### config.mk
export PLATFORM = asap7
export DESIGN_NAME = vga_board_renderer_flat
export DESIGN_NICKNAME = d
export VERILOG_FILES = /design/src/rtl/vga_board_pkg.sv /design/src/rtl/vga_board_renderer_if.sv /design/src/rtl/vga_cell_locator.sv /design/src/rtl/vga_board_renderer.sv /design/src/flat_wrapper.sv
export SDC_FILE = /design/constraint.sdc
export NUM_CORES = 1
export LEC_CHECK = 0
export ABC_AREA = 1
export ABC_CLOCK_PERIOD_IN_PS = 240
export BUFFER_PORTS_ARGS = -buffer_cell BUFx2_ASAP7_75t_R
export CAP_MARGIN = 20
export CORE_ASPECT_RATIO = 1.1
export CORE_MARGIN = 1
export CORE_UTILIZATION = 25
export CORNER = BC
export DETAILED_ROUTE_END_ITERATION = 16
export PLACE_DENSITY_LB_ADDON = 0.08
export SYNTH_ARGS = -nofsm -noshare
export SYNTH_HDL_FRONTEND = slang
export SYNTH_SLANG_ARGS = --single-unit
### constraint.sdc
# times in ps, capacitances in fF
create_clock -name clk -period 240 [get_ports clk]
set_input_delay 24 -clock clk [delete_from_list [all_inputs] [get_ports clk]]
set_output_delay 24 -clock clk [all_outputs]
set_load 2 [all_outputs]
### src/rtl/vga_board_pkg.sv
// vga_board_pkg: shared constants for the VGA board renderer.
//   - cell-state codes, as packed 2 bits per cell in the board vector
//   - 3-bit {r,g,b} colour constants
//   - owner_colour(): maps a cell state to its base colour
package vga_board_pkg;

  typedef logic [1:0] cell_t;
  typedef logic [2:0] rgb_t;   // {r, g, b}

  localparam cell_t EMPTY = 2'b00;
  localparam cell_t RED   = 2'b01;
  localparam cell_t BLUE  = 2'b10;

  localparam rgb_t BLACK   = 3'b000;
  localparam rgb_t WHITE   = 3'b111;
  localparam rgb_t RED_C   = 3'b100;
  localparam rgb_t BLUE_C  = 3'b001;
  localparam rgb_t GREEN_C = 3'b010;

  // Code 2'b11 is not a legal owner and is drawn as an empty cell.
  function automatic rgb_t owner_colour(input cell_t s);
    case (s)
      RED:     return RED_C;
      BLUE:    return BLUE_C;
      default: return BLACK;
    endcase
  endfunction

endpackage

### src/rtl/vga_board_renderer_if.sv
// vga_board_renderer_if: connects the renderer to its sources and its sink.
//   master (game FSM + sync generator side): drives h_counter, v_counter,
//     board, cursor, win_mask; receives vga_r/g/b and de_out.
//   slave (renderer): the reverse.
// GRID_N must match the renderer instance it is connected to.
interface vga_board_renderer_if #(
  parameter int GRID_N = 3
);
  localparam int CELLS = GRID_N * GRID_N;
  localparam int CUR_W = $clog2(CELLS) + 1;

  logic [9:0]         h_counter;
  logic [9:0]         v_counter;
  logic [2*CELLS-1:0] board;
  logic [CUR_W-1:0]   cursor;
  logic [CELLS-1:0]   win_mask;
  logic               vga_r;
  logic               vga_g;
  logic               vga_b;
  logic               de_out;

  modport master (
    output h_counter, v_counter, board, cursor, win_mask,
    input  vga_r, vga_g, vga_b, de_out
  );

  modport slave (
    input  h_counter, v_counter, board, cursor, win_mask,
    output vga_r, vga_g, vga_b, de_out
  );
endinterface

### src/rtl/vga_cell_locator.sv
// vga_cell_locator: maps one raster counter onto a board row/column index.
//   pos     in   counter value (h or v)
//   idx     out  index c where c*CELL <= pos < (c+1)*CELL; the last index
//                also absorbs the SPAN % GRID_N remainder (and any pos >= SPAN)
//   on_line out  pos lies in [c*CELL, c*CELL+LINE_W-1] for some c in 1..GRID_N-1
// Macro GRID_LINES_EN: when undefined on_line is constant 0 and its compare
// logic folds away. Pure combinational; boundaries are elaboration constants.
module vga_cell_locator #(
  parameter  int SPAN   = 640,
  parameter  int GRID_N = 3,
  parameter  int LINE_W = 2,
  localparam int IDX_W  = $clog2(GRID_N)
) (
  input  logic [9:0]       pos,
  output logic [IDX_W-1:0] idx,
  output logic             on_line
);

  localparam int CELL = SPAN / GRID_N;

`ifdef GRID_LINES_EN
  localparam bit LINES_ON = 1'b1;
`else
  localparam bit LINES_ON = 1'b0;
`endif

  // NOTE: every output gets a default at the top of always_comb so no path
  // leaves it unassigned, which would otherwise infer a latch.
  always_comb begin
    idx     = '0;
    on_line = 1'b0;
    for (int c = 1; c < GRID_N; c++) begin
      if (int'(pos) >= c * CELL)
        idx = IDX_W'(c);
      if (LINES_ON && int'(pos) >= c * CELL && int'(pos) < c * CELL + LINE_W)
        on_line = 1'b1;
    end
  end

endmodule

### src/rtl/vga_board_renderer.sv
// vga_board_renderer: paints a GRID_N x GRID_N board onto the visible raster.
//   clk  pixel clock
//   rst  asynchronous, active-high reset
//   bus  vga_board_renderer_if.slave: counters, board/cursor/win_mask in;
//        vga_r/g/b and de_out out, 2 clocks after the counters they belong to
// Board, cursor and win_mask are sampled into shadows once per frame, at
// h_counter==0 && v_counter==V_ACTIVE, so a frame never shows a mix of states.
// Macro GRID_LINES_EN: enables white grid lines LINE_W pixels wide.
module vga_board_renderer
  import vga_board_pkg::*;
#(
  parameter int GRID_N       = 3,
  parameter int H_ACTIVE     = 640,
  parameter int V_ACTIVE     = 480,
  parameter int LINE_W       = 2,
  parameter int BLINK_FRAMES = 30
) (
  input logic                clk,
  input logic                rst,
  vga_board_renderer_if.slave bus
);

  localparam int CELLS = GRID_N * GRID_N;
  localparam int IDX_W = $clog2(GRID_N);
  localparam int CUR_W = $clog2(CELLS) + 1;
  localparam int FC_W  = $clog2(BLINK_FRAMES) + 1;

  logic [IDX_W-1:0] col_c, row_c;
  logic             h_line, v_line;

  vga_cell_locator #(.SPAN(H_ACTIVE), .GRID_N(GRID_N), .LINE_W(LINE_W)) u_h_loc (
    .pos(bus.h_counter), .idx(col_c), .on_line(h_line)
  );

  vga_cell_locator #(.SPAN(V_ACTIVE), .GRID_N(GRID_N), .LINE_W(LINE_W)) u_v_loc (
    .pos(bus.v_counter), .idx(row_c), .on_line(v_line)
  );

  // ---- frame snapshot and blink phase ----
  logic [2*CELLS-1:0] board_sh;
  logic [CUR_W-1:0]   cursor_sh;
  logic [CELLS-1:0]   win_sh;
  logic [FC_W-1:0]    frame_cnt;
  logic               blink;
  logic               snap;

  assign snap = (bus.h_counter == 10'd0) && (bus.v_counter == 10'(V_ACTIVE));

  // NOTE: the shadows are reset even though they behave like storage: after a
  // reset the board must read as all-empty until the next snapshot.
  always_ff @(posedge clk or posedge rst) begin
    if (rst) begin
      board_sh  <= '0;
      cursor_sh <= '0;
      win_sh    <= '0;
      frame_cnt <= '0;
      blink     <= 1'b0;
    end else if (snap) begin
      board_sh  <= bus.board;
      cursor_sh <= bus.cursor;
      win_sh    <= bus.win_mask;
      if (frame_cnt == FC_W'(BLINK_FRAMES - 1)) begin
        frame_cnt <= '0;
        blink     <= ~blink;
      end else begin
        frame_cnt <= frame_cnt + 1'b1;
      end
    end
  end

  // ---- stage 1: geometry ----
  logic [IDX_W-1:0] s1_col, s1_row;
  logic             s1_active, s1_grid;

  // NOTE: clocked state uses non-blocking assignments so every register
  // samples the pre-edge value of its inputs, independent of block order.
  always_ff @(posedge clk or posedge rst) begin
    if (rst) begin
      s1_col    <= '0;
      s1_row    <= '0;
      s1_active <= 1'b0;
      s1_grid   <= 1'b0;
    end else begin
      s1_col    <= col_c;
      s1_row    <= row_c;
      s1_active <= (bus.h_counter < 10'(H_ACTIVE)) && (bus.v_counter < 10'(V_ACTIVE));
      s1_grid   <= h_line | v_line;
    end
  end

  // ---- stage 2: colour ----
  logic [CUR_W-1:0] cell_idx;
  cell_t            owner;
  logic             is_win;
  rgb_t             colour_next;

  always_comb begin
    cell_idx = CUR_W'(s1_row) * CUR_W'(GRID_N) + CUR_W'(s1_col);
    owner    = EMPTY;
    is_win   = 1'b0;
    // Constant-index mux keeps the part-selects static.
    for (int k = 0; k < CELLS; k++) begin
      if (cell_idx == CUR_W'(k)) begin
        owner  = board_sh[2*k +: 2];
        is_win = win_sh[k];
      end
    end

    colour_next = BLACK;
    if (!s1_active)
      colour_next = BLACK;
    else if (s1_grid)
      colour_next = WHITE;
    else if (is_win && blink)
      colour_next = WHITE;
    else begin
      colour_next = owner_colour(owner);
      // Cursor values >= CELLS never match a cell and so show nothing.
      if (cursor_sh == cell_idx && blink)
        colour_next = colour_next | GREEN_C;
    end
  end

  always_ff @(posedge clk or posedge rst) begin
    if (rst) begin
      bus.vga_r  <= 1'b0;
      bus.vga_g  <= 1'b0;
      bus.vga_b  <= 1'b0;
      bus.de_out <= 1'b0;
    end else begin
      bus.vga_r  <= colour_next[2];
      bus.vga_g  <= colour_next[1];
      bus.vga_b  <= colour_next[0];
      bus.de_out <= s1_active;
    end
  end

endmodule
### src/flat_wrapper.sv
// flat-port wrapper written by rule: the top's interface ports become plain ports
module vga_board_renderer_flat import vga_board_pkg::*;
#(
  parameter int GRID_N       = 3,
  parameter int H_ACTIVE     = 640,
  parameter int V_ACTIVE     = 480,
  parameter int LINE_W       = 2,
  parameter int BLINK_FRAMES = 30
)
  (clk, rst, bus_h_counter, bus_v_counter, bus_board, bus_cursor, bus_win_mask, bus_vga_r, bus_vga_g, bus_vga_b, bus_de_out);
  vga_board_renderer_if #(.GRID_N(GRID_N)) bus_i ();
  input logic clk;
  input logic rst;
  input wire logic [$bits(bus_i.h_counter)-1:0] bus_h_counter;
  input wire logic [$bits(bus_i.v_counter)-1:0] bus_v_counter;
  input wire logic [$bits(bus_i.board)-1:0] bus_board;
  input wire logic [$bits(bus_i.cursor)-1:0] bus_cursor;
  input wire logic [$bits(bus_i.win_mask)-1:0] bus_win_mask;
  output wire logic [$bits(bus_i.vga_r)-1:0] bus_vga_r;
  output wire logic [$bits(bus_i.vga_g)-1:0] bus_vga_g;
  output wire logic [$bits(bus_i.vga_b)-1:0] bus_vga_b;
  output wire logic [$bits(bus_i.de_out)-1:0] bus_de_out;
  assign bus_i.h_counter = bus_h_counter;
  assign bus_i.v_counter = bus_v_counter;
  assign bus_i.board = bus_board;
  assign bus_i.cursor = bus_cursor;
  assign bus_i.win_mask = bus_win_mask;
  assign bus_vga_r = bus_i.vga_r;
  assign bus_vga_g = bus_i.vga_g;
  assign bus_vga_b = bus_i.vga_b;
  assign bus_de_out = bus_i.de_out;
  vga_board_renderer #(.GRID_N(GRID_N), .H_ACTIVE(H_ACTIVE), .V_ACTIVE(V_ACTIVE), .LINE_W(LINE_W), .BLINK_FRAMES(BLINK_FRAMES)) u_core (.clk(clk), .rst(rst), .bus(bus_i));
endmodule
Yosys cells after proc, flatten, opt, wreduce, memory -nomap -nowiden. Cells that the tools add are included. W data, S select, Z words.

Register bits: 48. Bits of input ports: 54. Output and inout bits: 4. Word-level logic and storage cells: 69.

$add $sub $neg: 2. Multipliers: 1. Magnitude comparators: 6. Eq/ne operators: 13. Multiplexer cells: 27. Bitwise operators: 1. Reductions and logical operators: 7.

Operator list (count): $mux W2 (12); $eq A5 B3 Y1 const B (4); $ge A10 B8 Y1 const B (2); $ge A10 B9 Y1 const B (2); $mux W1 (11); $eq A10 B9 Y1 const B (1); $eq A5 B2 Y1 const B (2); $logic_not A10 Y1 (1); $lt A10 B10 Y1 const B (1); $lt A10 B9 Y1 const B (1); $add A6 B1 Y6 const B (1); $eq A6 B5 Y1 const B (1); $mux W3 (2); $mux W6 (1); $pmux W3 S2 (1); $add A4 B2 Y5 (1); $eq A5 B1 Y1 const B (1); $eq A5 B4 Y1 const B (1); $eq A5 B5 Y1 (1); $logic_not A5 Y1 (1); $logic_and A1 B1 Y1 (4); $mul A2 B2 Y4 const B (1); $eq A2 B1 Y1 const B (1); $eq A2 B2 Y1 const B (1); 2 further kinds (2).

Longest topological paths before layout. Gate-level depths: netlist (run 1).

Depth after elaboration: 17. Depth in mapped cells: 11. Depth with buffers taken out: 10.

Hierarchy. Synthesis (run 1) repeated with hierarchy kept, for this count alone.

Cell total of the unflattened synthesis: 325. Area, all modules: 44.279 um2.

Modules (own cells, without submodules): vga_board_renderer (times used 1, cells each 285, area each 40.678 um2, seq. area each 18.575 um2); vga_cell_locator at u_core.u_h_loc (times used 1, cells each 27, area each 2.406 um2, seq. area each 0.000 um2); vga_cell_locator at u_core.u_v_loc (times used 1, cells each 13, area each 1.196 um2, seq. area each 0.000 um2).

Worst setup path before layout (run 1). OpenSTA, ideal clock, no wires.

Path type: register to register. Start: reg u_core.s1_row[0]. End: reg, netlist name u_core.bus.vga_b. Library setup time: 15.4 ps. Arrival: 182.6 ps. Data required time: 224.6 ps. Path slack: 42.0 ps. Stages on the path, launching flop included: 12. Buffers on the path: 1. Clock period less this slack: 198.0 ps. Cell sequence: DFFASRHQNx1 -> BUFx6f -> NOR2x2 -> NOR2x1 -> AND3x1 -> NAND2x2 -> OAI21x1 -> NOR2x1 -> INVx2 -> NOR2x1 -> NAND2x1 -> AOI21x1.

Word-level cells in the longest chain between the ends: 17. Elaborated cells on any way between the ends: 36. Classes of those cells: 1 x add/sub; 1 x mul; 10 x eq/ne; 22 x mux; 2 x reduce/logical.

RTL lines: start, declared (RTL line vga_board_renderer.sv:72) `logic [IDX_W-1:0] s1_col, s1_row;`; start signal, assigned (RTL line vga_board_renderer.sv:85) `s1_row <= row_c;`; $mul A2 B2 Y4 * (RTL line vga_board_renderer.sv:98) `cell_idx = CUR_W'(s1_row) * CUR_W'(GRID_N) + CUR_W'(s1_col);`; $add A4 B2 Y5 * (RTL line vga_board_renderer.sv:98); $logic_not A5 Y1 (RTL line vga_board_renderer.sv:103) `if (cell_idx == CUR_W'(k)) begin`; $mux W2 (9 in series) (RTL line vga_board_renderer.sv:103); $eq A2 B2 Y1 / $eq A2 B1 Y1 (equally long branches) (RTL line vga_board_pkg.sv:22) `case (s)`; $pmux W3 S2 (RTL line vga_board_pkg.sv:22); $mux W2 (RTL line vga_board_renderer.sv:119) `if (cursor_sh == cell_idx && blink)`; $mux W3 * (RTL line vga_board_renderer.sv:114) `else if (is_win && blink)`; $mux W3 * (RTL line vga_board_renderer.sv:110) `if (!s1_active)`; named net u_core.colour_next[0] (RTL line vga_board_renderer.sv:95) `rgb_t colour_next;`.

The timed path passes the listed nets; every way through them passes the cells marked *. A chain may end at the register's enable or synchronous reset.

Worst setup path in the final report (run 1).
Start: reg u_core.s1_row[1]. End: reg, netlist name u_core.bus.vga_r.

Word-level cells in the longest chain between the ends: 16. Elaborated cells on any way between the ends: 35. Classes of those cells: 1 x add/sub; 1 x mul; 10 x eq/ne; 21 x mux; 2 x reduce/logical.

RTL lines (RTL line): $mul A2 B2 Y4 * (vga_board_renderer.sv:98); $add A4 B2 Y5 * (vga_board_renderer.sv:98); $logic_not A5 Y1 (vga_board_renderer.sv:103); $mux W2 (9 in series) (vga_board_renderer.sv:103); $eq A2 B2 Y1 / $eq A2 B1 Y1 (equally long branches) (vga_board_pkg.sv:22); $pmux W3 S2 (vga_board_pkg.sv:22); $mux W3 * (vga_board_renderer.sv:114); $mux W3 * (vga_board_renderer.sv:110); named net u_core.colour_next[2] (vga_board_renderer.sv:95).

Marks and branches as above.

==> reports/qor.csv, run 1 <==
stage;metric;value;unit
die;area_of_the_die;228;um2
drt;route.detailed.wl_per_inst;1.68;um
drt;via_per_inst;5.57;
global_route;grt_first_pass_wirelength;1.54;mm
clock_network;cts.clk_slew.worst_paths;20;ps
clock_network;cts_hold_buf;41;
clock_network;clock_sinks;48;
setup_path;criticalPathCategory;reg -> reg;
cells_and_area;share_of_the_core_filled_with_cells_in_the_final_layout;33.2;%
timing;grt_setup_unrepaired;false;
cells_and_area;area_growth;30.0;%
cells_and_area;finalNonFillerCells;574;
global_route;via_count_of_the_first_global_routing_pass;3155;
power_and_ir_drop;cellPowerDensity;9430;mW/mm2
die;effective_utilization_at_floorplan;25.5;%
timing;max_slew.worst_pin.slew;131;ps
die;die_height;15.7;um
logic_synthesis;yosys.cell_count.top_type;INVx1_ASAP7_75t_R;
timing;final_period_util;93.7;%
drt;final_antenna_net_count;0;
logic_synthesis;yosys_register_bits;48;
setup_path;crit_path_cell_trace;XOR2x2, NAND2x1, AND3x1, NAND2x2, OAI21x1, NOR2x1, NAND3x1, NAND2x1, AOI21x1;
place;pre_cts_slack;18.8;ps
setup_path;slowest_stage_delay_cp;66;ps
drt;first_pass_iters;3;
clock_network;num_cts_buffers;5;
die;floorplan.core_area;168;um2
timing;setup_ws;15.1;ps
flow_run;drv_cap;0;
timing;setup_violations_final;0;
timing;fmaxAchievable;4450;MHz
setup_path;cp_data_required_time;271;ps
place;dp_hpwl;741;um
clock_network;tritoncts_clock_tree;built;
die;fp.dieW;14.5;um
timing;finClkSkew;2.24;ps
power_and_ir_drop;leakage_power_summed_over_all_cells;28.7;nW
drt;aggregate_routed_wire_length;965;um
logic_synthesis;synth_top_cells_by_count;INVx1_ASAP7_75t_R (50), DFFASRHQNx1_ASAP7_75t_R (48), AO21x1_ASAP7_75t_R (41);
timing;fin_crit;225;ps
clock_network;post_cts.resized_instances;0;
drt;drc;0;
logic_synthesis;synth_warnings;1;
clock_network;cts-htree-levels;2;
logic_synthesis;yosysUniqueCellTypes;34;
setup_path;worst_ep_arrival_time;256;ps
logic_synthesis;netlist.top_cell.by_area;DFFASRHQNx1_ASAP7_75t_R;
global_route;grt_start_max_net_pins;49;
clock_network;clkLatencyLatePin;44;ps
cells_and_area;area_used_by_sequential_logic_in_the_layout;18.2;um2
logic_synthesis;synth_flop_cell;DFFASRHQNx1_ASAP7_75t_R;
timing;final-max-slew-violation-count;0;
logic_synthesis;netlist_instances;321;
cells_and_area;layout.filler_cells;866;
die;ioPinCount;58;
setup_path;worst_path_most_repeated_cell;NAND2x1_ASAP7_75t_R;
setup_path;crit_path_max_fanout;9;
clock_network;max-clock-path-buffers;2;
cells_and_area;final_net_count;528;
logic_synthesis;async_reset_ff_share;100;%
place;port_buffers;57;
drt;detailedRoute.firstIterationViolations;71;
clock_network;cts-root-buf;BUFx4_ASAP7_75t_R;
place;place.gp.congestion;0.517;
power_and_ir_drop;report.power.total;0.525;mW
place;dp_cells;520;
timing;fin_setup_tns;0;ps
timing;hold_viol_final;0;
setup_path;critPathLaunchType;register;
setup_path;critical_path.endpoint_type;register;
clock_network;cts_setup_buffers;0;
drt;vias_after_detailed_routing;3200;
cells_and_area;final_standard_cell_area_without_fillers;55.7;um2
logic_synthesis;synth_sequential_area_ratio;42.5;%
run_status;status;complete, no violations;
setup_path;max_stage_delay_cell_worst_path;DFFASRHQNx1_ASAP7_75t_R;
global_route;track_usage;5.42;%
timing;worst_hold_slack;2.52;ps
logic_synthesis;synthTopCellsByArea;DFFASRHQNx1_ASAP7_75t_R (43%), AO21x1_ASAP7_75t_R (8.4%), NOR2x1_ASAP7_75t_R (7.4%);
cells_and_area;multi_input_area;20.9;um2
timing;timing.slew.headroom;59.0;%
setup_path;critical_path.n_buffers_inverters;0;
cells_and_area;layout-drive-gt1-share;32.7;%
cells_and_area;antennaDiodeCount;0;
place;dpl_cell_area;51.4;um2
power_and_ir_drop;ir_drop;3770;uV
logic_synthesis;avgSynthCellArea;0.133;um2
logic_synthesis;post_synth_design_cell_area;42.8;um2
worst_hold_path;timing.hold.worst.class;in -> reg;
die;std_cell_rows;50;
setup_path;worst_path_dominant_cell_family;simple AND/OR/NAND/NOR gates;
global_route;grt.overflow.total;0;
logic_synthesis;post-synth-top-area-fraction;42.5;%
## kinds of logic (layout without fill, tap and decap cells)
kind of cell / after synthesis / after routing / synth area share, %
other: 1 / 48 / 0.102
and+or+nand+nor: 122 / 122 / 27.8
xor gates and xnor gates: 11 / 11 / 4.16
buffers and inverters: 67 / 173 / 8.51
AOI/OAI and AO/OA: 72 / 72 / 16.9
DFF: 48 / 48 / 42.5
## registers in the layout, indices dropped and copies added (netlist names)
signal             flops
u_core.frame_cnt       6
u_core.board_sh       18
u_core.win_sh          9
u_core.blink           1
u_core.bus.vga_r       1
u_core.cursor_sh       5
u_core.bus.de_out      1
u_core.s1_col          2
u_core.s1_active       1
u_core.bus.vga_g       1
u_core.bus.vga_b       1
u_core.s1_row          2
## where the power goes
part           switching, mW  internal [mW]
logic                 0.0694         0.0610
registers            0.00502          0.208
clock network          0.101         0.0810
## tightest hold or removal path: cells and delay by family
| kind | cells | cell delay (ps) |
|---|---|---|
| buf+inv | 2 | 22 |
| compound gates | 1 | 14 |
## worst paths after layout
path	slack, ps	start	cells past startpoint	to
worst max register to register	15	u_core.s1_row[1]$_DFF_PP0_	9	u_core.bus.vga_r$_DFF_PP0_
max in group asynchronous	197	rst	3	u_core.bus.vga_r$_DFF_PP0_
worst min-delay path	3	bus_cursor[4]	3	u_core.cursor_sh[4]$_DFFE_PP0P_
min in group asynchronous	6	rst	3	u_core.frame_cnt[4]$_DFFE_PP0P_
worst min register to register	45	u_core.s1_active$_DFF_PP0_	1	u_core.bus.vga_r$_DFF_PP0_
worst max-delay path	15	u_core.s1_row[1]$_DFF_PP0_	9	u_core.bus.vga_r$_DFF_PP0_
## layout make-up
class                           count  area share, %
Multi-Input combinational cell    205           37.6
Sequential cell                    48           32.7
Timing Repair Buffer              112           14.9
Tap cell                          100           5.24
Inverter                           54           4.35
Tie cell                           48           3.77
Clock buffer                        6           1.34
Clock inverter                      1          0.157
## layout by cell type, fill, tap and decap left out, drive strengths merged
| cell | synthesis | final |
|---|---|---|
| AND3 | 28 | 28 |
| TIEHI | 1 | 48 |
| INV | 54 | 55 |
| NOR2 | 39 | 39 |
| DFFASRHQN | 48 | 48 |
| AOI211 | 1 | 1 |
| OR5 | 3 | 3 |
| BUF | 13 | 118 |
| OA21 | 4 | 4 |
| AND2 | 8 | 8 |
| AND5 | 1 | 1 |
| OR3 | 1 | 1 |
| OA211 | 2 | 2 |
| XOR2 | 7 | 7 |
| NOR3 | 1 | 1 |
| AND4 | 8 | 8 |
| AO21 | 41 | 41 |
| XNOR2 | 4 | 4 |
| NAND2 | 21 | 21 |
| NAND3 | 7 | 7 |
| AOI21 | 9 | 9 |
| OAI21 | 13 | 13 |
| OR4 | 5 | 5 |
| AO22 | 2 | 2 |
## layer usage
metal  GRT usage, %  vias up  routed length (um)
M1                -     1301                   -
M2             11.2     1739                 371
M3             11.5      114                 500
M4             1.68       46                  47
M5             2.00        0                  46
M6                0        0                   0
M7                0        -                   0
No activity file was read; power rests on OpenSTA's default activity.
==> run 2: changes to the inputs <==
--- a/config.mk
+++ b/config.mk
@@ -14,7 +14,7 @@
 export CORE_UTILIZATION = 25
 export CORNER = BC
 export DETAILED_ROUTE_END_ITERATION = 16
-export PLACE_DENSITY_LB_ADDON = 0.08
+export PLACE_DENSITY = 0.48
 export SYNTH_ARGS = -nofsm -noshare
 export SYNTH_HDL_FRONTEND = slang
 export SYNTH_SLANG_ARGS = --single-unit
==> run 2 against run 1 <==
  * First-iteration DRC count is 41% lower
  * Sequential share of layout area hardly changed
  * Utilization hardly changed
  * Register-to-register slack worse by 2 ps
  * Sequential cell count stayed put
  * Via count is 1.3% lower
  * Global-route usage is 0.31 points lower
  * Wire length is 5.1% lower
  * Setup slack worse by 2.0 ps
  * Cell count is 0.52% lower
  * Clock power is 3% higher
  * Sequential power hardly changed
  * Largest cell class unchanged
==> reports/qor.csv, run 2 (synthesis gave the netlist of run 1 again) <==
stage;metric;value;unit
run_status;status;complete, no violations;
worst_hold_path;hold_path_end;u_core.cursor_sh[1]$_DFFE_PP0P_;
place;dp_cells;520;
die;die_height;15.7;um
worst_hold_path;hold-path-cell-count;3;
power_and_ir_drop;switching_power;0.176;mW
timing;worst_hold_slack;2.24;ps
power_and_ir_drop;report.power.total;0.531;mW
timing;fin_crit;227;ps
timing;fmaxAchievable;4410;MHz
power_and_ir_drop;clock_power_share;35.4;%
cells_and_area;area_used_by_sequential_logic_in_the_layout;18.2;um2
clock_network;max-clock-path-buffers;2;
drt;detailedRoute.firstIterationViolations;42;
cells_and_area;final_common_cell;BUFx2_ASAP7_75t_R;
timing;hold_viol_final;0;
drt;first_pass_iters;4;
cells_and_area;top_regs;u_core.board_sh (18), u_core.win_sh (9), u_core.frame_cnt (6);
clock_network;cts-root-buf;BUFx4_ASAP7_75t_R;
cells_and_area;share_of_the_core_filled_with_cells_in_the_final_layout;33.2;%
global_route;grt_start_max_net_pins;36;
drt;vias_after_detailed_routing;3158;
setup_path;reg2reg_slack;13;ps
die;ioPinCount;58;
place;dp_hpwl;725;um
setup_path;worst_ep_arrival_time;257;ps
worst_hold_path;timing.hold.worst.class;in -> reg;
timing;setup_violations_final;0;
cells_and_area;multi_input_area;20.9;um2
global_route;track_usage;5.11;%
cells_and_area;final_net_count;524;
drt;m2Wirelength;341;um
worst_hold_path;hold_wc_startpoint;bus_cursor[1];
cells_and_area;layout-drive-gt1-share;32.3;%
clock_network;tritoncts_clock_tree;built;
global_route;via_count_of_the_first_global_routing_pass;3221;
clock_network;num_cts_buffers;5;
cells_and_area;finalNonFillerCells;571;
setup_path;worst_flop_to_flop_path_endpoint;u_core.bus.vga_r$_DFF_PP0_;
power_and_ir_drop;ir_drop;3890;uV
die;area_of_the_die;228;um2
cells_and_area;layout.filler_cells;839;
timing;max_slew.worst_pin.slew;121;ps
cells_and_area;regMostFlops;u_core.board_sh;
cells_and_area;antennaDiodeCount;0;
drt;m3_wirelength;481;um
setup_path;critPathLaunchType;register;
cells_and_area;final_cell_mix;BUFx2_ASAP7_75t_R (100), INVx1_ASAP7_75t_R (50), DFFASRHQNx1_ASAP7_75t_R (48), TIEHIx1_ASAP7_75t_R (48), AO21x1_ASAP7_75t_R (41);
timing;final_period_util;94.5;%
setup_path;crit_path_max_fanout;8;
global_route;grt.overflow.total;0;
drt;route.detailed.wl_per_inst;1.60;um
timing;grt_setup_unrepaired;false;
power_and_ir_drop;leakage_power_summed_over_all_cells;29.1;nW
setup_path;worst_r2r_path_depth;9;
die;fp.dieW;14.5;um
power_and_ir_drop;p_int;0.354;mW
drt;via_per_inst;5.53;
setup_path;critical_path.endpoint_type;register;
place;port_buffers;57;
place;place.gp.congestion;0.514;
cells_and_area;largest_reg_flops;18;
die;effective_utilization_at_floorplan;25.5;%
setup_path;criticalPathCategory;reg -> reg;
clock_network;clkLatencyLatePin;45;ps
power_and_ir_drop;combinationalPowerShare;24.6;%
timing;fin_setup_tns;0;ps
die;std_cell_rows;50;
timing;final-max-slew-violation-count;0;
power_and_ir_drop;cellPowerDensity;9530;mW/mm2
setup_path;cp_data_required_time;270;ps
global_route;grt_first_pass_wirelength;1.46;mm
die;floorplan.core_area;168;um2
clock_network;cts.clk_slew.worst_paths;21;ps
setup_path;regToRegStartpoint;u_core.s1_row[1]$_DFF_PP0_;
clock_network;cts-htree-levels;2;
drt;drc;0;
drt;aggregate_routed_wire_length;916;um
power_and_ir_drop;power.share.sequential;40.0;%
clock_network;clock_sinks;48;
flow_run;drv_cap;0;
cells_and_area;area_growth;30.1;%
drt;route.m4.wl;46;um
power_and_ir_drop;power.switching_fraction;33.2;%
timing;timing.slew.headroom;62.1;%
drt;final_antenna_net_count;0;
timing;finClkSkew;3.81;ps
## run 2: how the worst max path moves through the flow
stage | start | to | slack [ps] | depth (start not counted)
after floorplan | u_core.s1_row[0]$_DFF_PP0_ | u_core.bus.vga_b$_DFF_PP0_ | 42 | 11
final | u_core.s1_row[1]$_DFF_PP0_ | u_core.bus.vga_r$_DFF_PP0_ | 13 | 9
after global routing | u_core.s1_row[1]$_DFF_PP0_ | u_core.bus.vga_b$_DFF_PP0_ | 4 | 9
after CTS | u_core.s1_row[0]$_DFF_PP0_ | u_core.bus.vga_b$_DFF_PP0_ | 9 | 10
after global placement | u_core.s1_row[0]$_DFF_PP0_ | u_core.bus.vga_r$_DFF_PP0_ | 18 | 9
after detailed placement | u_core.s1_row[0]$_DFF_PP0_ | u_core.bus.vga_b$_DFF_PP0_ | 14 | 10
## run 2: final cells by class
class | instances | area share (%)
Timing Repair Buffer | 108 | 14.8
Inverter | 54 | 4.35
Clock buffer | 7 | 1.47
Multi-Input combinational cell | 205 | 37.6
Tap cell | 100 | 5.24
Clock inverter | 1 | 0.131
Tie cell | 48 | 3.77
Sequential cell | 48 | 32.7
## run 2: per-stage QoR
step	setup slack (ps)	cell area (um2)
after floorplan	42.0	44.9
final	13.1	55.7
after global placement	17.9	51.6
after detailed placement	14.2	51.6
after global routing	4.44	55.7
after CTS	9.20	55.5
## run 2: what timing repair did
action                                  in CTS  in global routing
hold buffers                                41                  1
resized for setup                            0                  0
setup buffers                                0                  1
hold endpoints to repair                    37                  1
endpoints found under the setup margin       0                  1
## run 2: worst max-delay path, stage by stage (launching register included)
cell and delay (ps):
DFFASRHQNx1_ASAP7_75t_R 66, XOR2x2_ASAP7_75t_R 38, NAND2x1_ASAP7_75t_R 14, AND3x1_ASAP7_75t_R 25, NAND2x2_ASAP7_75t_R 10, OAI21x1_ASAP7_75t_R 12, NOR2x1_ASAP7_75t_R 15, NAND3x1_ASAP7_75t_R 13
NAND2x1_ASAP7_75t_R 8, AOI21x1_ASAP7_75t_R 9
## run 2: per-layer routing
| layer | up-vias | global-route usage, % | part of all wire (%) |
|---|---|---|---|
| M1 | 1295 | - | - |
| M2 | 1708 | 9.90 | 37 |
| M3 | 108 | 11.3 | 53 |
| M4 | 47 | 1.80 | 5.0 |
| M5 | 0 | 1.76 | 5.1 |
| M6 | 0 | 0 | 0 |
| M7 | - | 0 | 0 |
## run 2: power groups by stage
stage | logic, mW | clock network, mW | registers (mW)
after floorplan | 0.0859 | 0 | 0.218
after global placement | 0.113 | 0 | 0.220
after detailed placement | 0.114 | 0 | 0.220
after CTS | 0.129 | 0.193 | 0.213
after global routing | 0.138 | 0.201 | 0.212
final | 0.130 | 0.188 | 0.212
==> run 3: changes to the inputs <==
--- a/config.mk
+++ b/config.mk
@@ -13,6 +13,7 @@
 export CORE_MARGIN = 1
 export CORE_UTILIZATION = 25
 export CORNER = BC
+export CTS_BUF_LIST = BUFx4_ASAP7_75t_R BUFx8_ASAP7_75t_R BUFx16f_ASAP7_75t_R
 export DETAILED_ROUTE_END_ITERATION = 16
 export PLACE_DENSITY = 0.48
 export SYNTH_ARGS = -nofsm -noshare
==> run 3 against run 2 <==
  * Combinational power hardly changed
  * Highest routed layer unchanged
  * Design area is 0.39% lower
  * Clock power is 12% lower
  * Critical path type unchanged
  * Largest cell class unchanged
==> reports/qor.csv, run 3 (synthesis gave the netlist of run 1 again) <==
stage;metric;value;unit
timing;worst_hold_slack;2.45;ps
cells_and_area;layout-drive-gt1-share;32.1;%
die;ioPinCount;58;
power_and_ir_drop;ir_drop;2290;uV
cells_and_area;multi_input_area;20.9;um2
drt;route.detailed.wl_per_inst;1.61;um
cells_and_area;final_cell_mix;BUFx2_ASAP7_75t_R (98), INVx1_ASAP7_75t_R (50), DFFASRHQNx1_ASAP7_75t_R (48), TIEHIx1_ASAP7_75t_R (48), AO21x1_ASAP7_75t_R (41);
setup_path;regToRegStartpoint;u_core.s1_row[1]$_DFF_PP0_;
clock_network;cts-root-buf;BUFx4_ASAP7_75t_R;
clock_network;post_cts.resized_instances;0;
cells_and_area;area_used_by_sequential_logic_in_the_layout;18.2;um2
place;dp_hpwl;725;um
timing;max_slew.worst_pin.slew;121;ps
setup_path;crit_path_max_fanout;8;
drt;first_pass_iters;4;
timing;fmaxAchievable;4410;MHz
drt;final_antenna_net_count;0;
cells_and_area;finalNonFillerCells;570;
die;floorplan.core_area;168;um2
global_route;grt.overflow.total;0;
timing;final-max-slew-violation-count;0;
timing;finClkSkew;3.81;ps
die;effective_utilization_at_floorplan;25.5;%
setup_path;worst_r2r_path_depth;9;
drt;vias_after_detailed_routing;3151;
clock_network;clkLatencyLatePin;46;ps
clock_network;clock_sinks;48;
die;fp.dieW;14.5;um
setup_path;critPathLaunchType;register;
cells_and_area;top_regs;u_core.board_sh (18), u_core.win_sh (9), u_core.frame_cnt (6);
timing;timing.slew.headroom;62.1;%
place;place.gp.congestion;0.514;
timing;final_period_util;94.5;%
global_route;grt_start_max_net_pins;36;
clock_network;num_cts_buffers;5;
cells_and_area;layout.filler_cells;838;
setup_path;max_stage_delay_cell_worst_path;DFFASRHQNx1_ASAP7_75t_R;
drt;via_per_inst;5.53;
drt;drc;0;
cells_and_area;final_net_count;523;
power_and_ir_drop;report.power.total;0.507;mW
run_status;status;complete, no violations;
die;std_cell_rows;50;
timing;setup_violations_final;0;
worst_hold_path;hold-path-cell-count;3;
flow_run;drv_cap;0;
drt;aggregate_routed_wire_length;915;um
place;port_buffers;57;
global_route;grt_first_pass_wirelength;1.46;mm
timing;hold_viol_final;0;
worst_hold_path;hold_wc_startpoint;bus_board[15];
timing;fin_setup_tns;0;ps
power_and_ir_drop;cellPowerDensity;9150;mW/mm2
setup_path;slowest_stage_delay_cp;66;ps
setup_path;worst_ep_arrival_time;257;ps
global_route;track_usage;5.11;%
cells_and_area;area_growth;29.6;%
clock_network;cts-htree-levels;2;
clock_network;cts.clk_slew.worst_paths;21;ps
cells_and_area;final_common_cell;BUFx2_ASAP7_75t_R;
global_route;via_count_of_the_first_global_routing_pass;3208;
worst_hold_path;timing.hold.worst.class;in -> reg;
setup_path;criticalPathCategory;reg -> reg;
clock_network;tritoncts_clock_tree;built;
setup_path;crit_path_cell_trace;XOR2x2, NAND2x1, AND3x1, NAND2x2, OAI21x1, NOR2x1, NAND3x1, NAND2x1, AOI21x1;
setup_path;worst_path_most_repeated_cell;NAND2x1_ASAP7_75t_R;
clock_network;max-clock-path-buffers;2;
setup_path;cp_data_required_time;270;ps
worst_hold_path;hold_path_end;u_core.board_sh[15]$_DFFE_PP0P_;
cells_and_area;regMostFlops;u_core.board_sh;
setup_path;critical_path.endpoint_type;register;
power_and_ir_drop;leakage_power_summed_over_all_cells;28.9;nW
timing;grt_setup_unrepaired;false;
setup_path;reg2reg_slack;13;ps
cells_and_area;antennaDiodeCount;0;
die;area_of_the_die;228;um2
drt;detailedRoute.firstIterationViolations;49;
setup_path;worst_flop_to_flop_path_endpoint;u_core.bus.vga_r$_DFF_PP0_;
cells_and_area;largest_reg_flops;18;
die;die_height;15.7;um
cells_and_area;share_of_the_core_filled_with_cells_in_the_final_layout;33.1;%
timing;fin_crit;227;ps
place;dp_cells;520;
run 3: repair_timing:
item                                    4_1_cts  5_1_grt
setup buffers                                 0        1
endpoints found under the setup margin        0        1
hold buffers                                 41        0
endpoints found under the hold margin        37        0
run 3: worst max path at each step:
stage                          startpoint                          to  slack [ps]  cells past startpoint
3_5_place_dp   u_core.s1_row[0]$_DFF_PP0_  u_core.bus.vga_b$_DFF_PP0_          14                     10
2_1_floorplan  u_core.s1_row[0]$_DFF_PP0_  u_core.bus.vga_b$_DFF_PP0_          42                     11
3_3_place_gp   u_core.s1_row[0]$_DFF_PP0_  u_core.bus.vga_r$_DFF_PP0_          18                      9
6_report       u_core.s1_row[1]$_DFF_PP0_  u_core.bus.vga_r$_DFF_PP0_          13                      9
5_1_grt        u_core.s1_row[1]$_DFF_PP0_  u_core.bus.vga_b$_DFF_PP0_           4                      9
4_1_cts        u_core.s1_row[0]$_DFF_PP0_  u_core.bus.vga_b$_DFF_PP0_           9                     10
run 3: layout make-up:
type / count / area share [%]
Timing Repair Buffer: 107 / 14.7
Tap cell: 100 / 5.26
Inverter: 54 / 4.36
Clock buffer: 6 / 1.10
Clock inverter: 2 / 0.237
Multi-Input combinational cell: 205 / 37.7
Tie cell: 48 / 3.79
Sequential cell: 48 / 32.8
run 3: per-stage QoR:
| step | cell area (um2) | setup slack [ps] |
|---|---|---|
| 6_report | 55.5 | 13.3 |
| 5_1_grt | 55.5 | 4.44 |
| 4_1_cts | 55.3 | 9.21 |
| 3_5_place_dp | 51.6 | 14.2 |
| 3_3_place_gp | 51.6 | 17.9 |
| 2_1_floorplan | 44.9 | 42.0 |
run 3: power breakdown:
part	leakage, nW	internal, mW	total (mW)	switching (mW)
Combinational	22.9	0.0607	0.130	0.0694
Sequential	5.39	0.208	0.212	0.00454
Clock	0.538	0.0637	0.165	0.102
run 3: critical path: cells and delay by family, from the launching register on:
kind	cells	cell delay, ps
and+or+nand+nor	6	85
xor gates and xnor gates	1	38
AOI/OAI and AO/OA	2	20
DFF	1	66
run 3: metal layers:
layer  routed length [um]  GRT usage, %  part of all wire, %
M2                    341          9.95                   37
M3                    483          11.2                   53
M4                     44          1.80                  4.8
M5                     45          1.82                  4.9
M6                      0             0                    0
M7                      0             0                    0
